Note: the PDK is modified. The flow below ran on ASAP7 with modified .lib files, in which the cells' delays, pin capacitances and power were randomly rescaled. The results are therefore not those of the original ASAP7. The other PDK files (.lef, .gds, wire RC) are unchanged.

### src/rtl/cordic_fp_pack.sv
// cordic_fp_pack
// Converts one signed Q15 sine/cosine pair from the CORDIC stage into two
// IEEE754 binary32 words. A shared one-bit-per-cycle normaliser shifts both
// magnitudes left until bit 15 is set, so the result is exact.
//
// Ports:
//   clk        system clock, rising edge
//   rst        synchronous active-high reset
//   valid_in   single-cycle strobe qualifying sin_q15/cos_q15/flip_in
//   sin_q15    signed Q15 sine
//   cos_q15    signed Q15 cosine
//   flip_in    opaque 3-bit tag, carried through unchanged
//   sin_fp     binary32 sine
//   cos_fp     binary32 cosine
//   flip_out   tag captured with the pair
//   valid_out  one-cycle pulse when sin_fp/cos_fp/flip_out are new
//   busy       high while a conversion is in flight; valid_in ignored then
//
// state | meaning
// ------+---------------------------------------------------------------
// IDLE  | waiting for valid_in
// NORM  | shifting un-normalised channels one bit per cycle
// DONE  | outputs packed, valid_out high for this single cycle
module cordic_fp_pack (
    input  logic        clk,
    input  logic        rst,
    input  logic        valid_in,
    input  logic [15:0] sin_q15,
    input  logic [15:0] cos_q15,
    input  logic [2:0]  flip_in,
    output logic [31:0] sin_fp,
    output logic [31:0] cos_fp,
    output logic [2:0]  flip_out,
    output logic        valid_out,
    output logic        busy
);

    typedef enum logic [1:0] {
        IDLE = 2'd0,
        NORM = 2'd1,
        DONE = 2'd2
    } state_t;

    state_t      state;
    logic        sign_s;
    logic        sign_c;
    logic [15:0] m_s;
    logic [15:0] m_c;
    logic [3:0]  n_s;
    logic [3:0]  n_c;
    logic [2:0]  flip_q;
    logic        done_s;
    logic        done_c;

    // Two's-complement magnitude; -32768 yields 0x8000, which is already
    // normalised and needs no special case.
    function automatic logic [15:0] abs16(input logic [15:0] x);
        return x[15] ? (~x + 16'd1) : x;
    endfunction

    // m is normalised (bit 15 set) unless it is zero. Bit 15 is the implied
    // leading one, so only m[14:0] reaches the mantissa.
    function automatic logic [31:0] pack(input logic       sgn,
                                         input logic [15:0] m,
                                         input logic [3:0]  n);
        logic [7:0] exponent;
        exponent = 8'd127 - {4'd0, n};
        if (m == 16'd0) begin
            return 32'd0;
        end
        return {sgn, exponent, m[14:0], 8'd0};
    endfunction

    assign done_s = m_s[15] || (m_s == 16'd0);
    assign done_c = m_c[15] || (m_c == 16'd0);
    assign busy   = (state != IDLE);

    always_ff @(posedge clk) begin
        if (rst) begin
            state     <= IDLE;
            sign_s    <= 1'b0;
            sign_c    <= 1'b0;
            m_s       <= 16'd0;
            m_c       <= 16'd0;
            n_s       <= 4'd0;
            n_c       <= 4'd0;
            flip_q    <= 3'd0;
            sin_fp    <= 32'd0;
            cos_fp    <= 32'd0;
            flip_out  <= 3'd0;
            valid_out <= 1'b0;
        end else begin
            case (state)
                IDLE: begin
                    valid_out <= 1'b0;
                    if (valid_in) begin
                        sign_s <= sin_q15[15];
                        sign_c <= cos_q15[15];
                        m_s    <= abs16(sin_q15);
                        m_c    <= abs16(cos_q15);
                        n_s    <= 4'd0;
                        n_c    <= 4'd0;
                        flip_q <= flip_in;
                        state  <= NORM;
                    end
                end
                NORM: begin
                    if (done_s && done_c) begin
                        sin_fp    <= pack(sign_s, m_s, n_s);
                        cos_fp    <= pack(sign_c, m_c, n_c);
                        flip_out  <= flip_q;
                        valid_out <= 1'b1;
                        state     <= DONE;
                    end else begin
                        if (!done_s) begin
                            m_s <= {m_s[14:0], 1'b0};
                            n_s <= n_s + 4'd1;
                        end
                        if (!done_c) begin
                            m_c <= {m_c[14:0], 1'b0};
                            n_c <= n_c + 4'd1;
                        end
                    end
                end
                DONE: begin
                    valid_out <= 1'b0;
                    state     <= IDLE;
                end
                default: begin
                    valid_out <= 1'b0;
                    state     <= IDLE;
                end
            endcase
        end
    end

endmodule

### config.mk
export PLATFORM = asap7
export DESIGN_NAME = cordic_fp_pack
export DESIGN_NICKNAME = d
export VERILOG_FILES = /design/src/rtl/cordic_fp_pack.sv
export SDC_FILE = /design/constraint.sdc
export NUM_CORES = 1
export LEC_CHECK = 0
export BUFFER_PORTS_ARGS = -buffer_cell BUFx4_ASAP7_75t_R
export CAP_MARGIN = 20
export CORE_MARGIN = 1.5
export CORE_UTILIZATION = 50
export CORNER = TC
export DETAILED_ROUTE_END_ITERATION = 6
export PLACE_DENSITY_LB_ADDON = 0.05
export SLEW_MARGIN = 20
export SYNTH_ARGS = -nofsm -noshare
export SYNTH_HDL_FRONTEND = slang
export SYNTH_SLANG_ARGS = --single-unit
export TC_NLDM_LIB_FILES = /design/modified/asap7sc7p5t_AO_RVT_TT_nldm_211120.lib /design/modified/asap7sc7p5t_INVBUF_RVT_TT_nldm_220122.lib /design/modified/asap7sc7p5t_OA_RVT_TT_nldm_211120.lib /design/modified/asap7sc7p5t_SIMPLE_RVT_TT_nldm_211120.lib /design/modified/asap7sc7p5t_SEQ_RVT_TT_nldm_220123.lib
### constraint.sdc
# times in ps, capacitances in fF
create_clock -name clk -period 710 [get_ports clk]
set_clock_uncertainty 15 [all_clocks]
set_input_delay 142 -clock clk [delete_from_list [all_inputs] [get_ports clk]]
set_output_delay 142 -clock clk [all_outputs]
set_load 5 [all_outputs]
### asap7_excerpts/config.mk
# Excerpt of asap7/config.mk
# A value set with ?= is a default, which the design's own settings replace.
export DONT_USE_CELLS          = *x1p*_ASAP7* *xp*_ASAP7*
export DONT_USE_CELLS          += SDF* ICG*
export PLACE_DENSITY ?= 0.60
export MIN_ROUTING_LAYER       ?= M2
export MIN_CLK_ROUTING_LAYER   ?= M4
export MAX_ROUTING_LAYER       ?= M7
### asap7_excerpts/tech.lef
# Excerpt of asap7/lef/asap7_tech_1x_201209.lef
LAYER M2
  TYPE ROUTING ;
  DIRECTION HORIZONTAL ;
  WIDTH 0.018 ;
  PITCH 0.045 0.036 ;
END M2
LAYER M3
  TYPE ROUTING ;
  DIRECTION VERTICAL ;
  PITCH 0.036 ;
  WIDTH 0.018 ;
END M3
LAYER M4
  TYPE ROUTING ;
  DIRECTION HORIZONTAL ;
  PITCH 0.048 ;
  WIDTH 0.024 ;
END M4
LAYER M5
  TYPE ROUTING ;
  DIRECTION VERTICAL ;
  PITCH 0.048 ;
  WIDTH 0.024 ;
END M5
LAYER M6
  TYPE ROUTING ;
  DIRECTION HORIZONTAL ;
  PITCH 0.064 ;
  WIDTH 0.032 ;
END M6
LAYER M7
  TYPE ROUTING ;
  DIRECTION VERTICAL ;
  PITCH 0.064 ;
  WIDTH 0.032 ;
  TYPE ROUTING ;
  DIRECTION VERTICAL ;
END M7
# Excerpt of asap7/lef/asap7sc7p5t_28_R_1x_220121a.lef
SITE asap7sc7p5t
  CLASS CORE ;
  SIZE 0.054 BY 0.270 ;
END asap7sc7p5t
### asap7_excerpts/setRC.tcl
# Excerpt of asap7/setRC.tcl
# Resistance in kohm and capacitance in fF, per um of wire. Final timing uses extracted values instead.
set_layer_rc -layer M2 -resistance 4.62311E-02 -capacitance 1.84542E-01
set_layer_rc -layer M3 -resistance 3.63251E-02 -capacitance 1.53955E-01
set_layer_rc -layer M4 -resistance 2.03083E-02 -capacitance 1.89434E-01
set_layer_rc -layer M5 -resistance 1.93005E-02 -capacitance 1.71593E-01
set_layer_rc -layer M6 -resistance 1.18619E-02 -capacitance 1.76146E-01
set_layer_rc -layer M7 -resistance 1.25311E-02 -capacitance 1.47030E-01
set_wire_rc -signal -resistance 3.23151E-02 -capacitance 1.73323E-01
set_wire_rc -clock -resistance 5.13971E-02 -capacitance 1.44549E-01
### asap7_excerpts/modified/cells.lib
/* modified .lib: these are not the original PDK's values */
/* An excerpt, not the whole library; the values are the modified ones that the flow read. It holds,
   for a selection of cell families, the type with the most total area after synthesis of run 1. It
   also covers part of the worst setup path after layout of run 1. Delay tables are given for some
   arcs of that path, cut to the rows and columns near its slews and loads. Of an arc's conditions,
   only those that set its delay on the path are kept. The other tables are samples, cut to their
   first index points. All files have the units and conditions of the first. Other cells, attributes
   and tables are omitted. */
/* /design/modified/asap7sc7p5t_AO_RVT_TT_nldm_211120.lib (modified) */
library (asap7sc7p5t_AO_RVT_TT_nldm_211120) {
  delay_model : table_lookup;
  capacitive_load_unit (1,ff);
  leakage_power_unit : "1pW";
  time_unit : "1ps";
  voltage_unit : "1V";
  nom_voltage : 0.7;
  lu_table_template (delay_template_7x7_x1) {
    variable_1 : input_net_transition;
    variable_2 : total_output_net_capacitance;
  }
  power_lut_template (power_template_7x7_x1) {
    variable_1 : input_transition_time;
    variable_2 : total_output_net_capacitance;
  }
  cell (AO32x2_ASAP7_75t_R) {
    area : 0.13122;
    pin (Y) {
      direction : output;
      function : "(A1 * A2 * A3) + (B1 * B2)";
      timing () {
        related_pin : "B1";
        timing_sense : positive_unate;
        timing_type : combinational;
        when : "(A1 * A2 * !A3 * B2)";
        cell_rise (delay_template_7x7_x1) {
          index_1 ("20, 40");
          index_2 ("1.44, 2.88");
          values ( \
            "38.5003, 43.6894", \
            "45.7476, 50.9242" \
          );
        }
      }
    }
    pin (A1) {
      direction : input;
      capacitance : 0.538903;
    }
    pin (A2) {
      direction : input;
      capacitance : 0.441655;
    }
    pin (A3) {
      direction : input;
      capacitance : 0.491835;
    }
    pin (B1) {
      direction : input;
      capacitance : 0.471132;
    }
    pin (B2) {
      direction : input;
      capacitance : 0.425425;
    }
  }
  cell (AOI211x1_ASAP7_75t_R) {
    area : 0.17496;
    leakage_power () {
      value : 168.055;
    }
    pin (Y) {
      direction : output;
      function : "(!A1 * !B * !C) + (!A2 * !B * !C)";
      internal_power () {
        related_pin : "C";
        when : "(!A1 * !A2 * !B)";
        rise_power (power_template_7x7_x1) {
          index_1 ("5, 10, 20");
          index_2 ("0.72, 1.44");
          values ( \
            "0.302927, 0.306903", \
            "0.295518, 0.299355", \
            "0.289386, 0.293524" \
          );
        }
      }
    }
    pin (A1) {
      direction : input;
      capacitance : 0.870633;
    }
    pin (A2) {
      direction : input;
      capacitance : 0.959361;
    }
    pin (B) {
      direction : input;
      capacitance : 0.933512;
    }
    pin (C) {
      direction : input;
      capacitance : 1.02204;
    }
  }
}
/* /design/modified/asap7sc7p5t_INVBUF_RVT_TT_nldm_220122.lib (modified) */
library (asap7sc7p5t_INVBUF_RVT_TT_nldm_211120) {
  lu_table_template (delay_template_7x7_x1) {
    variable_1 : input_net_transition;
    variable_2 : total_output_net_capacitance;
  }
  power_lut_template (power_template_7x7_x1) {
    variable_1 : input_transition_time;
    variable_2 : total_output_net_capacitance;
  }
  cell (BUFx2_ASAP7_75t_R) {
    area : 0.0729;
    leakage_power () {
      value : 208.732;
    }
    pin (Y) {
      direction : output;
      function : "A";
      internal_power () {
        related_pin : "A";
        rise_power (power_template_7x7_x1) {
          index_1 ("5, 10, 20");
          index_2 ("1.44, 2.88");
          values ( \
            "0.185959, 0.194851", \
            "0.182058, 0.190213", \
            "0.17394, 0.179146" \
          );
        }
      }
    }
    pin (A) {
      direction : input;
      capacitance : 0.566336;
    }
  }
  cell (BUFx4_ASAP7_75t_R) {
    area : 0.10206;
    pin (Y) {
      direction : output;
      function : "A";
      timing () {
        related_pin : "A";
        timing_sense : positive_unate;
        timing_type : combinational;
        cell_fall (delay_template_7x7_x1) {
          index_1 ("5, 10");
          index_2 ("46.08, 92.16");
          values ( \
            "47.6516, 75.1856", \
            "48.8834, 76.442" \
          );
        }
      }
    }
    pin (A) {
      direction : input;
      capacitance : 0.571076;
    }
  }
  cell (INVx1_ASAP7_75t_R) {
    area : 0.04374;
    leakage_power () {
      value : 124.316;
    }
    pin (Y) {
      direction : output;
      function : "!A";
      timing () {
        related_pin : "A";
        timing_sense : negative_unate;
        timing_type : combinational;
        cell_rise (delay_template_7x7_x1) {
          index_1 ("160, 320");
          index_2 ("23.04, 46.08");
          values ( \
            "118.585, 187.687", \
            "161.744, 235.515" \
          );
        }
      }
    }
    pin (A) {
      direction : input;
      capacitance : 0.694319;
    }
  }
}
/* /design/modified/asap7sc7p5t_OA_RVT_TT_nldm_211120.lib (modified) */
library (asap7sc7p5t_OA_RVT_TT_nldm_211120) {
  lu_table_template (delay_template_7x7_x1) {
    variable_1 : input_net_transition;
    variable_2 : total_output_net_capacitance;
  }
  cell (OA21x2_ASAP7_75t_R) {
    area : 0.10206;
    leakage_power () {
      value : 289.85;
    }
    pin (Y) {
      direction : output;
      function : "(A1 * B) + (A2 * B)";
      timing () {
        related_pin : "A1";
        timing_sense : positive_unate;
        timing_type : combinational;
        cell_rise (delay_template_7x7_x1) {
          index_1 ("5, 10, 20");
          index_2 ("1.44, 2.88");
          values ( \
            "17.459, 20.5115", \
            "18.7178, 21.7683", \
            "21.4578, 24.462" \
          );
        }
      }
    }
    pin (A1) {
      direction : input;
      capacitance : 0.599059;
    }
    pin (A2) {
      direction : input;
      capacitance : 0.631682;
    }
    pin (B) {
      direction : input;
      capacitance : 0.618466;
    }
  }
}
/* /design/modified/asap7sc7p5t_SIMPLE_RVT_TT_nldm_211120.lib (modified) */
library (asap7sc7p5t_SIMPLE_RVT_TT_nldm_211120) {
  lu_table_template (delay_template_7x7_x1) {
    variable_1 : input_net_transition;
    variable_2 : total_output_net_capacitance;
  }
  cell (AND4x1_ASAP7_75t_R) {
    area : 0.10206;
    leakage_power () {
      value : 163.066;
    }
    pin (Y) {
      direction : output;
      function : "(A * B * C * D)";
    }
    pin (A) {
      direction : input;
      capacitance : 0.624351;
    }
    pin (B) {
      direction : input;
      capacitance : 0.580147;
    }
    pin (C) {
      direction : input;
      capacitance : 0.576769;
    }
    pin (D) {
      direction : input;
      capacitance : 0.596168;
    }
  }
  cell (AND4x2_ASAP7_75t_R) {
    area : 0.11664;
    pin (Y) {
      direction : output;
      function : "(A * B * C * D)";
      timing () {
        related_pin : "B";
        timing_sense : positive_unate;
        timing_type : combinational;
        cell_rise (delay_template_7x7_x1) {
          index_1 ("160, 320");
          index_2 ("1.44, 2.88, 5.76, 11.52");
          values ( \
            "64.1042, 69.3184, 77.7414, 91.7593", \
            "81.0392, 86.7764, 95.5189, 109.731" \
          );
        }
      }
    }
    pin (A) {
      direction : input;
      capacitance : 0.623807;
    }
    pin (B) {
      direction : input;
      capacitance : 0.578713;
    }
    pin (C) {
      direction : input;
      capacitance : 0.576117;
    }
    pin (D) {
      direction : input;
      capacitance : 0.594107;
    }
  }
  cell (NAND2x1_ASAP7_75t_R) {
    area : 0.08748;
    leakage_power () {
      value : 142.327;
    }
    pin (Y) {
      direction : output;
      function : "(!A) + (!B)";
      timing () {
        related_pin : "A";
        timing_sense : negative_unate;
        timing_type : combinational;
        cell_rise (delay_template_7x7_x1) {
          index_1 ("5, 10, 20");
          index_2 ("0.72, 1.44");
          values ( \
            "9.96202, 12.8076", \
            "11.6088, 14.5478", \
            "15.1207, 18.0043" \
          );
        }
      }
    }
    pin (A) {
      direction : input;
      capacitance : 1.0991;
    }
    pin (B) {
      direction : input;
      capacitance : 1.09927;
    }
  }
  cell (NOR2x1_ASAP7_75t_R) {
    area : 0.08748;
    leakage_power () {
      value : 221.57;
    }
    pin (Y) {
      direction : output;
      function : "(!A * !B)";
      timing () {
        related_pin : "A";
        timing_sense : negative_unate;
        timing_type : combinational;
        cell_rise (delay_template_7x7_x1) {
          index_1 ("5, 10, 20");
          index_2 ("0.72, 1.44");
          values ( \
            "8.26157, 10.759", \
            "9.60001, 12.1172", \
            "11.7251, 14.526" \
          );
        }
      }
    }
    pin (A) {
      direction : input;
      capacitance : 0.961306;
    }
    pin (B) {
      direction : input;
      capacitance : 0.976493;
    }
  }
  cell (OR3x1_ASAP7_75t_R) {
    area : 0.08748;
    leakage_power () {
      value : 186.706;
    }
    pin (Y) {
      direction : output;
      function : "(A) + (B) + (C)";
      timing () {
        related_pin : "A";
        timing_sense : positive_unate;
        timing_type : combinational;
        cell_rise (delay_template_7x7_x1) {
          index_1 ("5, 10");
          index_2 ("0.72, 1.44, 2.88");
          values ( \
            "11.9742, 14.7285, 19.9626", \
            "13.4824, 16.2314, 21.4738" \
          );
        }
      }
    }
    pin (A) {
      direction : input;
      capacitance : 0.621084;
    }
    pin (B) {
      direction : input;
      capacitance : 0.580715;
    }
    pin (C) {
      direction : input;
      capacitance : 0.581015;
    }
  }
  cell (TIELOx1_ASAP7_75t_R) {
    area : 0.04374;
    leakage_power () {
      value : 2.76484;
    }
    pin (L) {
      direction : output;
      function : "0";
    }
  }
  cell (XNOR2x2_ASAP7_75t_R) {
    area : 0.16038;
    leakage_power () {
      value : 482.535;
    }
    pin (Y) {
      direction : output;
      function : "(A * B) + (!A * !B)";
      timing () {
        related_pin : "A";
        timing_sense : positive_unate;
        timing_type : combinational;
        when : "B";
        cell_rise (delay_template_7x7_x1) {
          index_1 ("5, 10");
          index_2 ("1.44, 2.88, 5.76");
          values ( \
            "20.1097, 23.5035, 29.3317", \
            "21.17, 24.5633, 30.3927" \
          );
        }
      }
    }
    pin (A) {
      direction : input;
      capacitance : 1.03101;
    }
    pin (B) {
      direction : input;
      capacitance : 0.996769;
    }
  }
}
/* /design/modified/asap7sc7p5t_SEQ_RVT_TT_nldm_220123.lib (modified) */
library (asap7sc7p5t_SEQ_RVT_TT_nldm_220123) {
  lu_table_template (delay_template_7x7) {
    variable_1 : input_net_transition;
    variable_2 : total_output_net_capacitance;
  }
  power_lut_template (passive_power_template_7x1) {
    variable_1 : input_transition_time;
  }
  cell (DFFHQNx1_ASAP7_75t_R) {
    area : 0.2916;
    leakage_power () {
      value : 549.071;
    }
    pin (QN) {
      direction : output;
      function : "IQN";
      timing () {
        related_pin : "CLK";
        timing_sense : non_unate;
        timing_type : rising_edge;
        cell_rise (delay_template_7x7) {
          index_1 ("5, 10, 20");
          index_2 ("0.72, 1.44, 2.88");
          values ( \
            "37.5085, 41.4068, 47.7559", \
            "38.889, 42.7918, 49.1422", \
            "41.4957, 45.3995, 51.7493" \
          );
        }
      }
    }
    pin (CLK) {
      direction : input;
      capacitance : 0.536452;
      internal_power () {
        when : "(!D * !QN)";
        fall_power (passive_power_template_7x1) {
          index_1 ("5, 10");
          values ( \
            "1.07881, 1.07236" \
          );
        }
      }
    }
    pin (D) {
      direction : input;
      capacitance : 0.631469;
    }
    ff (IQN,IQNN) {
      clocked_on : "CLK";
      next_state : "!D";
    }
  }
}
Results with the modified .lib:
After elaboration in Yosys (flattened, before gate mapping)
Cells that the tools add are included. W data, S select, Z words.

Flip-flop bits (word level): 115. Bits of input ports: 38. Output and inout bits: 69. Word-level logic and storage cells: 73.

$add $sub $neg: 6. Equal/unequal tests: 6. Multiplexer cells: 32. Bitwise operators: 3. Reduce and logical (&&, ||, !) cells: 14.

Operators with widths (count): $mux W16 (8); $mux W32 (4); $pmux W16 S2 (2); $add A16 B1 Y16 const B (2); $logic_not A16 Y1 (2); $not A16 Y16 (2); $mux W4 (5); $pmux W4 S2 (2); $sub A7 B4 Y8 const A (2); $ne A2 B2 Y1 const B (5); $add A4 B1 Y4 const B (2); $mux W1 (8); $reduce_and A4 Y1 (2); $reduce_and A2 Y1 (3); $mux W2 (2); $pmux W2 S2 (1); $reduce_bool A2 Y1 (2); $eq A2 B1 Y1 const B (1); $logic_not A2 Y1 (1); $logic_or A1 B1 Y1 (2); $reduce_or A2 Y1 (1); $logic_and A1 B1 Y1 (1); $not A1 Y1 (1).

Longest topological paths before layout
Gate-level depths: netlist of run 1.

Word-level depth: 7. Depth in mapped cells: 8. Mapped depth without buffers: 5.

Worst setup path before layout of run 1
No wires, ideal clock.

Kind: input to register. Start: in cos_q15[2]. End: reg m_c[11]. Setup time: 5.1 ps. Arrival time: 317.6 ps. Path slack: 372.3 ps. Cell stages on the path: 6. Cells stage by stage: OR5x1 > BUFx2 > OR5x1 > NAND2x1 > XNOR2x2 > AO21x1.

Longest elaborated chain between the ends: 5.

RTL lines: start, declared (line 29) `input logic [15:0] cos_q15,`; $not A16 Y16 (line 58) `return x[15] ? (~x + 16'd1) : x;`; $add A16 B1 Y16 (line 58); $mux W16 (line 58); $mux W16 (line 96) `if (valid_in) begin`; $pmux W16 S2 (line 93) `case (state)`; end signal, assigned (line 100) `m_c <= abs16(cos_q15);`; end signal, assigned (line 120) `m_c <= {m_c[14:0], 1'b0};`; end, declared (line 48) `logic [15:0] m_c;`.

No other way between the ends. The select of a mux whose other input is x is not followed. A chain may end at the register's enable or synchronous reset.

Cells and area after synthesis of run 1, for the excerpt's cell types
Instances and area: DFFHQNx1 (count 93, area of all instances 27.119 sq um); AOI211x1 (count 33, area of all instances 5.774 sq um); BUFx2 (count 61, area of all instances 4.447 sq um); AND4x1 (count 42, area of all instances 4.287 sq um); INVx1 (count 70, area of all instances 3.062 sq um); XNOR2x2 (count 17, area of all instances 2.726 sq um); OR3x1 (count 25, area of all instances 2.187 sq um); OA21x2 (count 20, area of all instances 2.041 sq um); NAND2x1 (count 17, area of all instances 1.487 sq um); NOR2x1 (count 14, area of all instances 1.225 sq um); AO32x2 (count 5, area of all instances 0.656 sq um); AND4x2 (count 2, area of all instances 0.233 sq um); TIELOx1 (count 1, area of all instances 0.044 sq um); other types (27) (count 166, area of all instances 19.785 sq um); all cells (count 566, area of all instances 75.072 sq um).

Slew, load and delay along the final worst setup path of run 1
Extracted parasitics: loads include the wires, and delays are computed at the effective capacitance, not at the whole load.

Kind: input to register. Input arrival: 142.0 ps.

Arc by arc: BUFx4 (timing arc A->Y, transitions fall->fall, input wire delay 0.1 ps, input transition 0.2 ps, output load 72.05 fF, arc delay 31.3 ps); INVx1 (timing arc A->Y, transitions fall->rise, input wire delay 56.2 ps, input transition 197.0 ps, output load 25.52 fF, arc delay 133.8 ps); AND4x2 (timing arc B->Y, transitions rise->rise, input wire delay 2.5 ps, input transition 199.2 ps, output load 3.67 fF, arc delay 75.8 ps); AO32x2 (timing arc B1->Y, transitions rise->rise, input wire delay 0.5 ps, input transition 32.2 ps, output load 0.81 fF, arc delay 40.7 ps).

Arrival time: 482.9 ps. Data required time: 729.7 ps. Path slack: 246.8 ps.

Results with the modified .lib:
==> results of run 1 <==
final cells by class:
cell class	count	area share
multi-input cells	336	0.475
flip-flops and latches	93	0.323
repair buffers	89	0.108
inverters	70	0.0365
well taps	88	0.0306
clock buffers	12	0.0141
tie cells	18	0.00938
clock inverters	4	0.00330
power groups by stage:
| stage | clock network (mW) | logic, mW | registers [mW] |
|---|---|---|---|
| 6_report | 0.0892 | 0.157 | 0.344 |
| 5_1_grt | 0.0941 | 0.163 | 0.345 |
| 4_1_cts | 0.0897 | 0.157 | 0.345 |
| 3_5_place_dp | 0 | 0.157 | 0.357 |
| 3_3_place_gp | 0 | 0.156 | 0.357 |
| 2_1_floorplan | 0 | 0.146 | 0.353 |
flip-flops by register name, summed over array words and instances (netlist names):
name,cells
sin_fp,21
valid_out,1
n_c,4
flip_q,3
n_s,4
m_s,16
m_c,16
sign_s,1
sign_c,1
flip_out,3
cos_fp,21
state,2
how the worst min path moves through the flow:
stage                        endpoint        start  slack (ps)  cells after the start
after detailed placement   cos_fp[11]   cos_fp[11]          38                      1
after global placement    flip_out[1]  flip_out[1]          39                      1
after global routing       cos_fp[17]   cos_fp[17]          41                      1
final                      sin_fp[12]   sin_fp[12]          39                      1
after floorplan            cos_fp[10]   cos_fp[10]          37                      1
after CTS                 flip_out[2]  flip_out[2]          39                      1
cells by family (layout without fill, tap and decap cells):
group | after synthesis | count (layout) | synth area share
AOI/OAI and AO/OA | 146 | 146 | 0.263
xor gates and xnor gates | 26 | 26 | 0.0555
buffers and inverters | 136 | 175 | 0.107
DFF | 93 | 93 | 0.361
other | 1 | 18 | 0.000583
and+or+nand+nor | 164 | 164 | 0.213
per-stage QoR:
step	utilization	instances	setup WS (ps)	total power, mW	cell area, sq um
2_1_floorplan	-	583	372	0.499	75.8
3_3_place_gp	0.569	694	250	0.512	82.5
3_5_place_dp	0.569	694	243	0.513	82.5
4_1_cts	0.579	710	270	0.591	83.9
5_1_grt	0.579	710	242	0.603	83.9
6_report	0.579	710	247	0.591	83.9
cell usage after synthesis (10+ instances only):
master and n:
DFFHQNx1 93, INVx1 70, BUFx2 61, AND4x1 42
AOI211x1 33, OR3x1 25, AND2x2 20, OA21x2 20
NAND2x1 17, XNOR2x2 17, AOI21x1 15, OA211x2 15
NOR2x1 14, OR4x1 14, AND3x1 10, AO21x1 10
OAI21x1 10
metal layers:
metal	track usage	share of wire	vias up
M2	0.211	0.46	2895
M7	0	0	-
M5	0.0222	0.029	0
M4	0.0210	0.083	54
M6	0	0	0
M3	0.134	0.42	307
M1	-	-	2082
==> results.yml, run 1 <==
run_status:
  status: "completed"
worst_setup_path:
  crit_arrival_ps: 483
  crit_path_start: "rst"
  regToRegEndpoint: "cos_fp[9]"
  crit_cells: 4
  slowest_stage: "INVx1"
  path_cells: "BUFx4, INVx1, AND4x2, AO32x2"
  cp-end-kind: "flop"
  critPathBufInv: 2
  worstReg2RegStart: "m_s[15]"
  regToRegSetupSlack_ps: 256
  cp-endpoint: "sin_fp[24]"
  path_max_fanout: 62
  path_class: "primary input to flop"
  cp_data_required_time_ps: 730
  critPathMaxStageDelay_ps: 134
  crit_family: "buffers and inverters"
  reg2reg_depth: 5
  startpoint_type: "primary input"
sta:
  tns_ps: 0
  finalCriticalPeriod_ps: 463
  whs_ps: 38.5
  rsz0062_at_grt: "no"
  setup-violations-final: 0
  maxSlewHeadroom: 0.214
  fin_crit_sh: 0.652
  hold_viol_final: 0
  fmax_mhz: 2160
  slew_violations: 0
  worst_pin_slew_ps: 252
logic_synthesis:
  synth.top_cells.by_area: "DFFHQNx1, AOI211x1, BUFx2, AND4x1, INVx1"
  synth_top_area_share: 0.361
  ys_seq_area_frac: 0.361
  netlist_area_sq_um: 75.1
  yosys_warnings: 1
  synthFlopType: "DFFHQNx1"
  yosysTopAreaCell: "DFFHQNx1"
  syn-instance-count: 566
  synthArstFlopShare: 0
  syn_avg_cell_area_sq_um: 0.133
  synth-seq-cells: 93
  yosysUniqueCellTypes: 40
cts:
  cts.sinks: 93
  path_clk_slew_ps: 21
  cts_tree: "built"
  cts_made_buffers: 9
  postCtsSetupBuffers: 0
  h-tree-depth: 3
  postCtsHoldBufs: 0
  cts_resized: 0
  clock-root-buffer: "BUFx4"
  clock_latency_ps: 48
  cts_buffer_depth: 2
detailed_routing:
  dr.first_iter.drc_count: 174
  via_per_inst: 7.52
  totalWireLength_microns: 1530
  drt_first_pass_iters: 4
  vias: 5338
  drc: 0
  wl_m3_microns: 650
  ant_nets: 0
  wl_m4_microns: 127
  wire_per_inst_microns: 2.16
  wl_m2_microns: 707
global_route:
  grt_usage: 0.0792
  grt_pass1_vias: 4792
  grt_max_degree: 63
  grt_overflow: 0
  grt_pass1_wl_microns: 2410
cells_and_area:
  areaGrowthSynthToFinish_pct: 11.8
  regArea_sq_um: 27.1
  layout_commonest_cell: "BUFx4"
  nets: 655
  final_layout_size_suffix_gt1_frac: 0.354
  final_cell_mix: "BUFx4, DFFHQNx1, INVx1, AND4x1, AOI211x1"
  nFillCells: 823
  multi_input_area_sq_um: 39.9
  n_antenna_cell: 0
power:
  power.internal_uw: 439
  peakVddDrop_mv: 1.62
  seqPwrFrac: 0.583
  p_leak_nw: 143
  power_density_mw_per_mm2: 7040
  pwr-share-clk: 0.151
  switching_share: 0.257
  switchingPower_uw: 152
  comb_power_share: 0.266
floorplanning:
  io_pins: 107
  die_w_microns: 15.3
  initial_core_util: 0.518
  core-area_sq_um: 145
  die_area_sq_um: 233
  rows: 44
  dieHeight_microns: 15.3
placement:
  place.gp.congestion: 0.519
  hpwlAfterDp_microns: 1110
  io_buffers: 88
run:
  drv_cap: 0
min_path:
  hold_path_class: "flop to flop"
(Power assumes the default switching activity.)
==> run 2, diff against run 1 <==
clock period = 476 ps   (was 710 ps; I/O delays follow)
Results with the modified .lib:
==> run 2 against run 1 <==
Net effect: worst setup slack worse by 150 ps; clock power up 57%; sequential cell count unchanged; utilization up 0.54 points; critical path depth up 2; sequential power up 49%; combinational power up 52%; power up 51%; critical endpoint is now sin_fp[15]; final cell count up 0.85%; via count down 0.15%; die area unchanged.
==> results.yml, run 2 (synthesized netlist as in run 1, its figures left out) <==
worst_setup_path:
  reg2reg_depth: 6
  worstReg2RegStart: "m_s[15]"
  path_max_fanout: 46
  regToRegSetupSlack_ps: 93
  cp_data_required_time_ps: 498
  startpoint_type: "flop"
  crit_arrival_ps: 405
  cp-end-kind: "flop"
  regToRegEndpoint: "sin_fp[15]"
  slowest_stage: "NAND3x2"
  critPathBufInv: 1
  path_class: "flop to flop"
  path_cells: "AND4x1, NAND2x1, OAI21x1, BUFx3, NAND3x2, AOI211x1"
  crit_family: "simple AND/OR/NAND/NOR gates"
  critPathMaxStageDelay_ps: 104
cts:
  clock-root-buffer: "BUFx4"
  cts_made_buffers: 9
  cts.sinks: 93
  postCtsSetupBuffers: 0
  path_clk_slew_ps: 23
  cts_tree: "built"
  clock_latency_ps: 49
  cts_resized: 0
  cts_buffer_depth: 2
  postCtsHoldBufs: 0
  h-tree-depth: 3
cells_and_area:
  layout_commonest_cell: "BUFx4"
  final_layout_size_suffix_gt1_frac: 0.360
  final_cell_mix: "BUFx4, DFFHQNx1, INVx1, AND4x1, AOI211x1"
  reg_top3: "cos_fp: 21 flops, sin_fp: 21 flops"
  n_antenna_cell: 0
  nFillCells: 820
  nets: 661
  areaGrowthSynthToFinish_pct: 12.9
  final_core_util: 0.584
sta:
  maxSlewHeadroom: 0.248
  slew_violations: 0
  fin_crit_sh: 0.804
  fmax_mhz: 2610
  setup-violations-final: 0
  worst_pin_slew_ps: 241
  tns_ps: 0
  setup_slack_ps: 93.4
  finalCriticalPeriod_ps: 383
  rsz0062_at_grt: "no"
  hold_viol_final: 0
detailed_routing:
  wire_per_inst_microns: 2.19
  wl_m4_microns: 132
  drc: 0
  totalWireLength_microns: 1570
  wl_m3_microns: 673
  via_per_inst: 7.44
  dr.first_iter.drc_count: 189
  ant_nets: 0
  vias: 5330
  drt_first_pass_iters: 4
  wl_m2_microns: 710
global_route:
  grt_max_degree: 47
  grt_pass1_vias: 4829
  grt_overflow: 0
  grt_pass1_wl_microns: 2440
  grt_usage: 0.0806
run_status:
  status: "completed"
run:
  drv_cap: 0
min_path:
  hold_depth: 1
  hold_path_class: "flop to flop"
  hold_end: "sin_fp[10]"
  hp-start: "sin_fp[10]"
floorplanning:
  dieHeight_microns: 15.3
  io_pins: 107
  die_w_microns: 15.3
  rows: 44
  die_area_sq_um: 233
  core-area_sq_um: 145
  initial_core_util: 0.518
power:
  peakVddDrop_mv: 2.44
  p_leak_nw: 145
  power_density_mw_per_mm2: 10500
placement:
  dp_slack_ps: 114
  hpwlAfterDp_microns: 1150
  place.gp.congestion: 0.536
  io_buffers: 88
## run 2: area by class of cell
cell class,instances,area [sq um],share of cell area
inverters,70,3.06,0.0361
flip-flops and latches,93,27.1,0.320
repair buffers,95,9.59,0.113
tie cells,18,0.787,0.00929
well taps,88,2.57,0.0303
clock buffers,9,0.919,0.0108
multi-input cells,336,39.9,0.471
clock inverters,7,0.802,0.00946
## run 2: worst max-delay path by stage
stage	from	slack, ps	depth (start not counted)	to
floorplan	cos_q15[2]	185	6	m_c[11]
global placement	m_s[15]	118	6	sin_fp[24]
detailed placement	m_s[15]	114	6	sin_fp[11]
CTS	m_s[15]	109	6	sin_fp[11]
global route	m_s[15]	83	6	sin_fp[11]
finish	m_s[15]	93	6	sin_fp[15]
## run 2: where the power goes
part	switching (mW)	internal, mW	total (mW)	leakage, nW
logic	0.123	0.115	0.238	92.5
clock network	0.0918	0.0479	0.140	3.29
registers	0.0217	0.492	0.514	49.2
total	0.236	0.655	0.891	145
## run 2: per-layer routing
layer	vias up	global-route usage	part of all wire
M1	2094	-	-
M4	57	0.0212	0.084
M6	0	0	0
M5	0	0.0253	0.032
M7	-	0	0
M3	315	0.140	0.43
M2	2864	0.209	0.45
## run 2: through the flow
stage | power, mW | hold slack (ps) | area (sq um) | instances
after floorplan | 0.744 | 37.0 | 75.8 | 583
after global placement | 0.768 | 38.4 | 83.0 | 700
after detailed placement | 0.769 | 38.6 | 83.0 | 700
after CTS | 0.891 | 38.9 | 84.7 | 716
after global routing | 0.909 | 39.8 | 84.7 | 716
final | 0.891 | 38.2 | 84.7 | 716
## run 2: worst register-to-register path, stage by stage (launching register included)
cell      delay, ps
DFFHQNx1         57
AND4x1           31
NAND2x1          23
OAI21x1          11
BUFx3            35
NAND3x2         107
AOI211x1         92
==> run 3, diff against run 2 <==
clock period = 315 ps   (was 476 ps; I/O delays follow)
Results with the modified .lib:
==> run 3 against run 2 <==
Net effect: die area unchanged; highest routed layer unchanged; combinational power rose by 60%; via count is 1.8% higher; utilization up 0.97 points; largest cell class unchanged.
==> results.yml, run 3 (synthesized netlist as in run 1, its figures left out) <==
sta:
  setup_slack_ps: 29.6
  hold_viol_final: 0
  setup-violations-final: 0
  maxSlewHeadroom: 0.662
  finalCriticalPeriod_ps: 285
  worst_pin_slew_ps: 108
  slew_violations: 0
  fin_crit_sh: 0.906
  rsz0062_at_grt: "no"
  fmax_mhz: 3500
  tns_ps: 0
worst_setup_path:
  critPathBufInv: 1
  cp_data_required_time_ps: 333
  startpoint_type: "flop"
  cp-end-kind: "flop"
  path_class: "flop to flop"
  path_max_fanout: 19
  crit_arrival_ps: 303
  critPathMaxStageDelay_ps: 57
  crit_path_start: "m_c[2]"
  slowest_stage: "DFFHQNx1"
  worstReg2RegStart: "m_c[2]"
  path_cells: "AND4x1, AND4x2, OR2x2, NAND3x2, BUFx3, AOI211x1"
  crit_family: "simple AND/OR/NAND/NOR gates"
floorplanning:
  dieHeight_microns: 15.3
  io_pins: 107
  die_w_microns: 15.3
  initial_core_util: 0.518
  die_area_sq_um: 233
  core-area_sq_um: 145
  rows: 44
detailed_routing:
  vias: 5424
  dr.first_iter.drc_count: 158
  wl_m3_microns: 667
  drt_first_pass_iters: 4
  wl_m4_microns: 118
  wl_m2_microns: 725
  ant_nets: 0
  via_per_inst: 7.39
  totalWireLength_microns: 1560
  wire_per_inst_microns: 2.13
  drc: 0
cts:
  cts_resized: 0
  cts_made_buffers: 9
  cts_tree: "built"
  cts.sinks: 93
  postCtsSetupBuffers: 0
  h-tree-depth: 3
  cts_buffer_depth: 2
  clock-root-buffer: "BUFx4"
  path_clk_slew_ps: 24
  clock_latency_ps: 49
  postCtsHoldBufs: 0
power:
  power_density_mw_per_mm2: 15800
  peakVddDrop_mv: 3.34
  total_power_mw: 1.36
  p_leak_nw: 149
placement:
  dp_slack_ps: 20.9
  place.gp.congestion: 0.519
  hpwlAfterDp_microns: 1180
  io_buffers: 88
  placed_cells: 718
cells_and_area:
  areaGrowthSynthToFinish_pct: 14.7
  reg_top3: "cos_fp: 21 flops, sin_fp: 21 flops"
  nets: 679
  regArea_sq_um: 27.1
  multi_input_area_sq_um: 39.9
  final_core_util: 0.594
  layout_commonest_cell: "BUFx4"
  fin_cells: 734
  nFillCells: 809
  final_cell_mix: "BUFx4, DFFHQNx1, INVx1, AND4x1, AOI211x1"
  n_antenna_cell: 0
  final_layout_size_suffix_gt1_frac: 0.378
min_path:
  hp-start: "rst"
  hold_path_class: "primary input to flop"
global_route:
  grt_overflow: 0
  grt_pass1_wl_microns: 2500
  grt_max_degree: 33
  grt_pass1_vias: 4819
  grt_usage: 0.0825
run_status:
  status: "completed"
run:
  drv_cap: 0
## run 3: cell count changes in the layout (fill, tap and decap cells not counted), sizes merged
cell	before	now
BUF	104	123
CKINVDC	1	0
## run 3: cell type report
class	instances	area share
Inverter	70	0.0356
Clock inverter	6	0.00525
Sequential cell	93	0.315
Timing Repair Buffer	113	0.130
Multi-Input combinational cell	336	0.463
Tap cell	88	0.0298
Tie cell	18	0.00914
Clock buffer	10	0.0120
## run 3: power by group
| part | total, mW | internal, mW | switching [mW] | leakage (nW) |
|---|---|---|---|---|
| combinational | 0.380 | 0.189 | 0.191 | 96.8 |
| clock | 0.206 | 0.0736 | 0.133 | 3.03 |
| sequential | 0.774 | 0.744 | 0.0306 | 49.2 |
| total | 1.36 | 1.01 | 0.355 | 149 |
## run 3: per-layer routing
metal,track usage,share of wire,up-vias
M3,0.136,0.43,277
M4,0.0222,0.075,56
M5,0.0252,0.033,0
M2,0.222,0.46,2961
M1,-,-,2130
M7,0,0,-
M6,0,0,0
## run 3: worst paths after layout
path	endpoint	slack (ps)	depth (start not counted)
max	cos_fp[17]	30	6
min	m_c[1]	22	2
max reg2reg	cos_fp[17]	30	6
min reg2reg	flip_out[2]	38	1
## run 3: through the flow
| stage | instance area (sq um) | hold slack (ps) |
|---|---|---|
| 6_report | 86.1 | 21.8 |
| 5_1_grt | 86.1 | 20.0 |
| 3_5_place_dp | 84.6 | 38.3 |
| 4_1_cts | 86.1 | 21.1 |
| 2_1_floorplan | 75.8 | 37.0 |
| 3_3_place_gp | 84.6 | 38.5 |
